==> src/rtl/ad7782_pkg.sv <==
// Shared types and constants for the AD7782 slave-mode reader.
// The optional RDY timeout is enabled with the AD7782_TIMEOUT_EN macro.
package ad7782_pkg;

  localparam int AD7782_DATA_W = 24;

  // ADCrng encoding
  localparam logic RNG_2V56  = 1'b0;
  localparam logic RNG_160MV = 1'b1;

  // ADCsel encoding
  localparam logic CH_AIN1 = 1'b0;
  localparam logic CH_AIN2 = 1'b1;

  typedef enum logic [2:0] {
    IDLE,
    SETUP,
    WAIT_RDY,
    SHIFT,
    DONE
  } state_e;

  // Width of a counter that must hold the values 0 .. n-1.
  function automatic int ctr_width(input int n);
    return (n <= 2) ? 1 : $clog2(n);
  endfunction

endpackage

==> src/rtl/sync_2ff.sv <==
// Generic two-flop synchronizer with asynchronous active-low reset and a
// configurable reset value, for asynchronous inputs such as ADCdin, rxd or eepromMISO.
module sync_2ff #(
  parameter int               WIDTH     = 1,
  parameter logic [WIDTH-1:0] RESET_VAL = '0
) (
  input  logic             clk,
  input  logic             rst_n,
  input  logic [WIDTH-1:0] d,
  output logic [WIDTH-1:0] q
);

  logic [WIDTH-1:0] meta_q;
  logic [WIDTH-1:0] sync_q;

  always_ff @(posedge clk or negedge rst_n) begin
    if (!rst_n) begin
      meta_q <= RESET_VAL;
      sync_q <= RESET_VAL;
    end else begin
      meta_q <= d;
      sync_q <= meta_q;
    end
  end

  assign q = sync_q;

endmodule

==> src/rtl/ad7782_reader.sv <==
// AD7782 slave-mode reader: selects channel/range, waits for DOUT/RDY, clocks in
// one 24-bit word and holds it under a valid/ack handshake. Macro: AD7782_TIMEOUT_EN.
//
// Handshake: data_valid rises with data in the same cycle and stays high with
// data stable until data_ack is sampled high; the next edge drops data_valid
// and returns to IDLE. data_ack while data_valid is low has no effect.
module ad7782_reader
  import ad7782_pkg::*;
#(
  parameter int CLK_DIV        = 4,
  parameter int SETUP_CYCLES   = 16,
  parameter int TIMEOUT_CYCLES = 2000000
) (
  input  logic                     clk,
  input  logic                     rst,
  input  logic                     start,
  input  logic                     channel,
  input  logic                     range,
  input  logic                     ADCdin,
  output logic                     ADCcs,
  output logic                     ADCsclk,
  output logic                     ADCmode,
  output logic                     ADCrng,
  output logic                     ADCsel,
  output logic [AD7782_DATA_W-1:0] data,
  output logic                     data_valid,
  input  logic                     data_ack,
  output logic                     busy,
  output logic                     timeout,
  output state_e                   dbg_state
);

  localparam int DIV_W = ctr_width(2 * CLK_DIV);
  localparam int SET_W = ctr_width(SETUP_CYCLES);
  localparam int BIT_W = ctr_width(AD7782_DATA_W);

  localparam logic [DIV_W-1:0] DIV_LAST = DIV_W'(2 * CLK_DIV - 1);
  localparam logic [DIV_W-1:0] DIV_HALF = DIV_W'(CLK_DIV);
  localparam logic [SET_W-1:0] SET_LAST = SET_W'(SETUP_CYCLES - 1);
  localparam logic [BIT_W-1:0] BIT_MSB  = BIT_W'(AD7782_DATA_W - 1);

  if (CLK_DIV < 3) begin : g_bad_clk_div
    $error("ad7782_reader: CLK_DIV must be >= 3");
  end
  if (SETUP_CYCLES < 1) begin : g_bad_setup
    $error("ad7782_reader: SETUP_CYCLES must be >= 1");
  end
  if (TIMEOUT_CYCLES < 1) begin : g_bad_timeout
    $error("ad7782_reader: TIMEOUT_CYCLES must be >= 1");
  end

  logic din_s;

  sync_2ff #(
    .WIDTH    (1),
    .RESET_VAL(1'b1)
  ) u_din_sync (
    .clk  (clk),
    .rst_n(rst),
    .d    (ADCdin),
    .q    (din_s)
  );

  state_e                   state_q, state_d;
  logic                     cs_q, cs_d;
  logic                     sclk_q, sclk_d;
  logic                     sel_q, sel_d;
  logic                     rng_q, rng_d;
  logic [AD7782_DATA_W-1:0] data_q, data_d;
  logic [AD7782_DATA_W-1:0] shift_q, shift_d;
  logic                     valid_q, valid_d;
  logic                     busy_q, busy_d;
  logic [DIV_W-1:0]         div_q, div_d;
  logic [DIV_W-1:0]         div_inc;
  logic [BIT_W-1:0]         bit_q, bit_d;
  logic [SET_W-1:0]         set_q, set_d;

`ifdef AD7782_TIMEOUT_EN
  localparam int TMO_W = ctr_width(TIMEOUT_CYCLES);
  localparam logic [TMO_W-1:0] TMO_LAST = TMO_W'(TIMEOUT_CYCLES - 1);

  logic [TMO_W-1:0] tmo_q, tmo_d;
  logic             timeout_q, timeout_d;
`endif

  assign div_inc = div_q + 1'b1;

  always_comb begin
    state_d = state_q;
    cs_d    = cs_q;
    sclk_d  = sclk_q;
    sel_d   = sel_q;
    rng_d   = rng_q;
    data_d  = data_q;
    shift_d = shift_q;
    valid_d = valid_q;
    div_d   = div_q;
    bit_d   = bit_q;
    set_d   = set_q;
`ifdef AD7782_TIMEOUT_EN
    tmo_d     = tmo_q;
    timeout_d = 1'b0;
`endif

    case (state_q)
      IDLE: begin
        if (start) begin
          state_d = SETUP;
          cs_d    = 1'b0;
          sel_d   = channel;
          rng_d   = range;
          set_d   = '0;
          shift_d = '0;
        end
      end

      SETUP: begin
        if (set_q == SET_LAST) begin
          state_d = WAIT_RDY;
          set_d   = '0;
`ifdef AD7782_TIMEOUT_EN
          tmo_d   = '0;
`endif
        end else begin
          set_d = set_q + 1'b1;
        end
      end

      WAIT_RDY: begin
        // The first low phase starts on the same edge that leaves WAIT_RDY.
        if (!din_s) begin
          state_d = SHIFT;
          bit_d   = BIT_MSB;
          div_d   = '0;
          sclk_d  = 1'b0;
        end
`ifdef AD7782_TIMEOUT_EN
        else if (tmo_q == TMO_LAST) begin
          state_d   = IDLE;
          cs_d      = 1'b1;
          timeout_d = 1'b1;
          tmo_d     = '0;
        end else begin
          tmo_d = tmo_q + 1'b1;
        end
`endif
      end

      SHIFT: begin
        if (div_q == DIV_LAST) begin
          // Last cycle of the high phase: the ADC output has settled for a full bit.
          shift_d[bit_q] = din_s;
          div_d          = '0;
          if (bit_q == '0) begin
            state_d = DONE;
            cs_d    = 1'b1;
            sclk_d  = 1'b1;
            data_d  = shift_d;
            valid_d = 1'b1;
          end else begin
            bit_d  = bit_q - 1'b1;
            sclk_d = 1'b0;
          end
        end else begin
          div_d  = div_inc;
          sclk_d = (div_inc >= DIV_HALF);
        end
      end

      DONE: begin
        if (data_ack) begin
          state_d = IDLE;
          valid_d = 1'b0;
        end
      end

      default: begin
        state_d = IDLE;
        cs_d    = 1'b1;
        sclk_d  = 1'b1;
        valid_d = 1'b0;
      end
    endcase

    busy_d = (state_d != IDLE);
  end

  always_ff @(posedge clk or negedge rst) begin
    if (!rst) begin
      state_q <= IDLE;
      cs_q    <= 1'b1;
      sclk_q  <= 1'b1;
      sel_q   <= CH_AIN1;
      rng_q   <= RNG_2V56;
      data_q  <= '0;
      shift_q <= '0;
      valid_q <= 1'b0;
      busy_q  <= 1'b0;
      div_q   <= '0;
      bit_q   <= '0;
      set_q   <= '0;
`ifdef AD7782_TIMEOUT_EN
      tmo_q     <= '0;
      timeout_q <= 1'b0;
`endif
    end else begin
      state_q <= state_d;
      cs_q    <= cs_d;
      sclk_q  <= sclk_d;
      sel_q   <= sel_d;
      rng_q   <= rng_d;
      data_q  <= data_d;
      shift_q <= shift_d;
      valid_q <= valid_d;
      busy_q  <= busy_d;
      div_q   <= div_d;
      bit_q   <= bit_d;
      set_q   <= set_d;
`ifdef AD7782_TIMEOUT_EN
      tmo_q     <= tmo_d;
      timeout_q <= timeout_d;
`endif
    end
  end

  assign ADCcs      = cs_q;
  assign ADCsclk    = sclk_q;
  assign ADCmode    = 1'b1;
  assign ADCrng     = rng_q;
  assign ADCsel     = sel_q;
  assign data       = data_q;
  assign data_valid = valid_q;
  assign busy       = busy_q;
  assign dbg_state  = state_q;

`ifdef AD7782_TIMEOUT_EN
  assign timeout = timeout_q;
`else
  assign timeout = 1'b0;
`endif

endmodule

==> config.mk <==
export PLATFORM = ihp-sg13g2
export DESIGN_NAME = ad7782_reader
export DESIGN_NICKNAME = d
export VERILOG_FILES = /design/src/rtl/ad7782_pkg.sv /design/src/rtl/sync_2ff.sv /design/src/rtl/ad7782_reader.sv
export SDC_FILE = /design/constraint.sdc
export NUM_CORES = 1
export LEC_CHECK = 0
export BUFFER_PORTS_ARGS = -buffer_cell sg13g2_buf_2
export CORE_UTILIZATION = 46
export DETAILED_ROUTE_END_ITERATION = 12
export PLACE_DENSITY = 0.64
export SLEW_MARGIN = 30
export SYNTH_ARGS = -nofsm -noshare
export SYNTH_HDL_FRONTEND = slang
export SYNTH_SLANG_ARGS = --single-unit
==> constraint.sdc <==
create_clock -name clk -period 2 [get_ports clk]
set_clock_uncertainty 0.2 [all_clocks]
set_input_delay 0.1 -clock clk [delete_from_list [all_inputs] [get_ports clk]]
set_output_delay 0.1 -clock clk [all_outputs]
set_load 0.005 [all_outputs]
==> metrics, run 1 <==
outcome finished with violations; failing checks max-fanout violations; initial antenna violation count 0; Period Utilization, post-route 0.8424; R2R Setup Slk approximately 0.32 ns; Sequential Power Share 0.565; drt pass-1 iters 4; Tapcell Cnt 0; CP Launch Type flop; CP Cell Sequence nand3b_1 -> nor2_2 -> buf_1 -> mux2_1 -> o21ai_1; Die Wd roughly 160 um; die height 156.2 um; relative slew slack 0.8298; Synth Register Bits 70; Post-Route WL around 11 mm; post-place instance area around 7100 um2; gr usage total 0.06617; clk root buf buf_4; pins over their fanout limit 1; final hold violations 0; DR WL Metal4 about 280 um; initial core utilization 0.4783; reg2reg start dbg_state[0]; final std cells w/o fill between 400 and 500; WP buf/inv 1; CTS tree built; Max IR drop VDD slightly below 6 mV; Crit path required time ~2 ns; largest stage delay on the critical path slightly below 0.3 ns; DR WL Metal3 ~4.9 mm; first-pass GRT wire length about 18 mm; Mapped Cells 400; mean routed wirelength per cell 22.97 um; Hold Crit Class in -> reg; # port buffers 39; synthesis-to-layout area growth 13.43%; CP max-delay cell nand3b_1; Int Pwr 3.181 mW; Power Dens Cells approximately 530 nW/um2; GPL Wtd Cong about 0.48; Metal2 wire length around 6.1 mm; vias slightly below 3000; Hold EP u_din_sync.meta_q; CP delay by family, top simple AND/OR/NAND/NOR gates; Worst Setup End Kind flop; Design Area, Final 7660 um2; pin count of the biggest net entering global routing 17; via/cell ratio approximately 6; Final Setup Violations 0; Register-to-Register Path Depth 5; commonest cells after routing, fill and taps aside dfrbpq_1, nand2_1, o21ai_1; Pleak roughly 440 nW; reg-to-reg endpoint shift_q[22]; H-tree depth 4; Clock Sinks 70; vias in the first global route 3015; Mapped Avg Cell Area around 17 um2; total core area 14120 um2; Netlist cell types 30; syn nets about 400; Switching Fraction 0.2223; setup TNS 0 ns; Clock Pin Slew Worst Setup and Hold Paths around 0.030 ns; Max Transition Viols Final 0; Top Ports 42; Synth warnings 1; Rows 31; Routed Antenna Nets 0; Max-Cap Viols 0; Switch Pwr 0.9096 mW; register area share after synthesis 0.5078; Clk pwr share 0.248; most common cell after layout, fill and taps aside dfrbpq_1; achievable frequency 593.5 MHz; Post-Syn Area just under 7000 um2; layout cell share with drive strength beyond 1 0.1286; total global routing overflow 0; Crit Path Max Fanout 8; minimum clock period approximately 1.7 ns; post-CTS resize count 0; worst hold margin 0.03965 ns; DR DRC count 0; Worst-Skew Late Latency 0.33 ns; dpl cells between 400 and 500; # nets final between 400 and 500; DR iter-0 viols 170; worst path arrival time 1.68 ns; combinational share of power 0.187; Die ar. approximately 24000 um2; RSZ-0062 raised after global routing false; max layer used Metal4; Hold Crit Start ADCdin; Worst-Margin Slew ~0.43 ns; Worst Hold Depth 3; Clock Path Buffers 2; critical path class reg -> reg; # diodes 0; DP HPWL between 8 and 9 mm; cts bufs inserted 17
==> logic make-up (layout without fill, tap and decap cells) <==
group / count (synthesis) / in the layout / share of synthesized area
other: 2 / 2 / 0.002149
flip-flops: 70 / 70 / 0.5078
XOR/XNOR: 2 / 2 / 0.004299
multiplexers: 45 / 45 / 0.1209
AND/OR/NAND/NOR: 144 / 144 / 0.1819
buffers and inverters: 61 / 151 / 0.07765
AO/OA/AOI/OAI: 76 / 76 / 0.1053
==> worst max-delay path by stage <==
stage                       startpoint           to  slack (ns)  depth (start not counted)
after floorplan           dbg_state[0]  shift_q[16]        0.67                          7
after global placement    dbg_state[0]      data[0]        0.42                          6
after detailed placement  dbg_state[0]  shift_q[22]        0.34                          5
after CTS                 dbg_state[0]  shift_q[22]        0.33                          5
after global routing      dbg_state[1]  shift_q[22]        0.18                          5
final                     dbg_state[0]  shift_q[22]        0.32                          5
==> repair_timing <==
action                     CTS  global route
setup buffers                0             0
hold buffers                 7             0
setup endpoints to repair    0             0
hold endpoints to repair    19             0
==> Yosys cell counts, drive strengths merged <==
master,number,area share
or4,2,0.0043
a22oi,2,0.0032
nand4,5,0.0081
nand2,65,0.070
nor2b,3,0.0040
nand3b,6,0.011
and4,1,0.0021
o21ai,63,0.085
or2,5,0.0067
nor4,1,0.0032
and3,1,0.0019
a21oi,6,0.0081
tiehi,1,0.0011
mux2,45,0.12
nor3,21,0.029
a21o,5,0.0094
inv,31,0.025
nand2b,9,0.012
nand3,3,0.0040
tielo,1,0.0011
buf,30,0.053
xor2,2,0.0043
or3,1,0.0019
dfrbpq,70,0.51
nor2,21,0.023
==> layer usage <==
metal / vias up / GRT usage
Metal2: 1337 / 0.1687
Metal1: 1557 / -
Metal5: - / 0
Metal4: 0 / 0
Metal3: 46 / 0.1031
==> registers in the layout, summed over array words and instances, names as in the netlist <==
register	cells
dbg_state	3
set_q	4
shift_q	23
u_din_sync.meta_q	1
u_din_sync.q	1
ADCsel	1
ADCsclk	1
bit_q	5
data_valid	1
busy	1
data	24
ADCrng	1
ADCcs	1
div_q	3
==> through the flow <==
step | util | power [mW] | setup slack, ns
2_1_floorplan | - | 2.914 | 0.6667
3_3_place_gp | 0.5029 | 3.071 | 0.4237
3_5_place_dp | 0.5029 | 3.091 | 0.3407
4_1_cts | 0.5426 | 4.131 | 0.3315
5_1_grt | 0.5426 | 4.293 | 0.1801
6_report | 0.5426 | 4.091 | 0.3152
==> final cells by class <==
cell class / instances / area (um2)
fill: 800 / 6457
clock inverter: 10 / 54.43
inverter: 31 / 168.7
timing repair buffer: 93 / 816.5
tie: 2 / 14.52
multi-input combinational: 267 / 2785
sequential: 70 / 3429
clock buffer: 17 / 391.9
==> power by group through the flow <==
stage	logic [mW]	clock network [mW]	registers, mW
6_report	0.766	1.01	2.31
5_1_grt	0.858	1.10	2.33
3_5_place_dp	0.756	0	2.33
2_1_floorplan	0.608	0	2.31
4_1_cts	0.770	1.05	2.31
3_3_place_gp	0.743	0	2.33
==> worst reg2reg max path, stage by stage (launching register included) <==
cell and delay [ns]:
dfrbpq_1 0.25, nand3b_1 0.29, nor2_2 0.28, buf_1 0.24, mux2_1 0.20, o21ai_1 0.09
No activity file was read; power rests on OpenSTA's default activity.
==> run 2: changes to the inputs <==
==> constraint.sdc (replaced) <==
create_clock -name clk -period 1.75 [get_ports clk]
set_clock_uncertainty 0.2 [all_clocks]
set_input_delay 0.0875 -clock clk [delete_from_list [all_inputs] [get_ports clk]]
set_output_delay 0.0875 -clock clk [all_outputs]
set_load 0.005 [all_outputs]
==> metrics, run 2 (synthesized netlist as in run 1, its figures left out) <==
failing checks max-fanout violations; Worst Setup End Kind flop; mean routed wirelength per cell 21.65 um; post-place setup slack between 0.15 and 0.2 ns; Pleak about 440 nW; Die Wd 156.2 um; cts bufs inserted 17; Worst-Margin Slew between 0.3 and 0.4 ns; H-tree depth 4; minimum clock period around 1.6 ns; DP HPWL 8.133 mm; combinational share of power 0.187; Clock Path Buffers 2; Switching Fraction 0.2193; Period Utilization, post-route 0.8954; max reg flops 24; setup TNS 0 ns; achievable frequency 638.2 MHz; # nets final roughly 500; total global routing overflow 0; Crit path required time 1.75 ns; layout cell share with drive strength beyond 1 0.1255; worst path arrival time 1.57 ns; vias in the first global route approximately 3000; Clk pwr share 0.247; total core area ~14000 um2; vias between 2000 and 3000; post-place instance area about 7100 um2; postcts setup bufs 0; via/cell ratio 5.773; GPL Wtd Cong between 0.4 and 0.5; pin count of the biggest net entering global routing 17; DR DRC count 0; first-pass GRT wire length ~18 mm; Post-Route WL between 10 and 15 mm; Sequential Power Share 0.567; outcome finished with violations; initial core utilization 0.4783; Power Dens Cells 606.8 nW/um2; critical path class reg -> reg; most common cell after layout, fill and taps aside dfrbpq_1; pins over their fanout limit 1; register area 3429 um2; drt pass-1 iters 4; commonest cells after routing, fill and taps aside dfrbpq_1, nand2_1, o21ai_1; Final Setup Violations 0; clk root buf buf_4; # diodes 0; die height approximately 160 um; PnR worst setup slack roughly 0.18 ns; # port buffers 39; synthesis-to-layout area growth 13.84%; RSZ-0062 raised after global routing false; Rows 31; Layout fillers 780; initial antenna violation count 0; CP Launch Type flop; footprint of the multi-input gates 2785 um2; Top Ports 42; post-CTS resize count 0; Die ar. approximately 24000 um2; final core utilization 0.5445; CTS tree built; Max IR drop VDD between 9 and 10 mV; Clock Pin Slew Worst Setup and Hold Paths around 0.03 ns; final hold violations 0; Int Pwr between 3 and 4 mW; relative slew slack 0.8530; Crit Path Max Fanout 8; Tapcell Cnt 0; Max-Cap Viols 0; Switch Pwr between 1 and 1.5 mW; Max Transition Viols Final 0; Routed Antenna Nets 0; DR iter-0 viols roughly 110; Worst-Skew Late Latency 0.33 ns; gr usage total 0.06374; Clock Sinks 70; Design Area, Final approximately 7700 um2; total power around 4.7 mW; Hold Crit Class in -> reg
==> run 2: changes by cell type in the layout (fill, tap and decap cells not counted) <==
cell / before / now
buf_1: 43 / 48
buf_2: 43 / 42
==> run 2: worst max-delay path, stage by stage, from the launching register on <==
cell      delay [ns]
dfrbpq_1        0.25
nand3_1         0.29
or4_1           0.28
buf_2           0.14
buf_1           0.15
o21ai_1         0.12
==> run 2: metal layers <==
metal / vias up / wire length (um) / GRT usage
Metal5: - / 0 / 0
Metal4: 0 / 110 / 0.0003745
Metal3: 26 / 4787 / 0.1034
Metal2: 1250 / 5798 / 0.1569
Metal1: 1576 / - / -
==> run 2: layout make-up <==
| type | instances | area share |
|---|---|---|
| multi-input combinational | 267 | 0.3623 |
| sequential | 70 | 0.4461 |
| clock inverter | 10 | 0.007080 |
| timing repair buffer | 97 | 0.1097 |
| clock buffer | 17 | 0.05098 |
| inverter | 31 | 0.02195 |
| tie | 2 | 0.001888 |
==> run 2: final timing paths <==
kind,from,slack (ns),end,cells past startpoint
max,div_q[1],0.18,data[12],5
min,ADCdin,0.02,u_din_sync.meta_q,3
max reg2reg,div_q[1],0.18,data[12],5
min reg2reg,data[18],0.08,data[18],2
max in group asynchronous,rst,0.73,data[3],4
min in group asynchronous,rst,0.25,ADCsel,3
==> run 2: power by group through the flow <==
| stage | clock network, mW | logic [mW] | registers, mW |
|---|---|---|---|
| after floorplan | 0 | 0.695 | 2.63 |
| after global placement | 0 | 0.848 | 2.66 |
| after detailed placement | 0 | 0.868 | 2.66 |
| after CTS | 1.18 | 0.878 | 2.64 |
| after global routing | 1.25 | 0.982 | 2.67 |
| final | 1.15 | 0.870 | 2.64 |
==> run 2: timing repair <==
action / in CTS / in global routing
hold buffers: 7 / 0
setup endpoints to repair: 0 / 0
hold endpoints to repair: 25 / 0
==> run 2: per-stage QoR <==
stage / cells / hold slack [ns]
3_3_place_gp: 460 / -0.01552
3_5_place_dp: 460 / -0.01578
2_1_floorplan: 400 / -0.06166
5_1_grt: 494 / 0.02708
6_report: 494 / 0.01951
4_1_cts: 494 / 0.007060
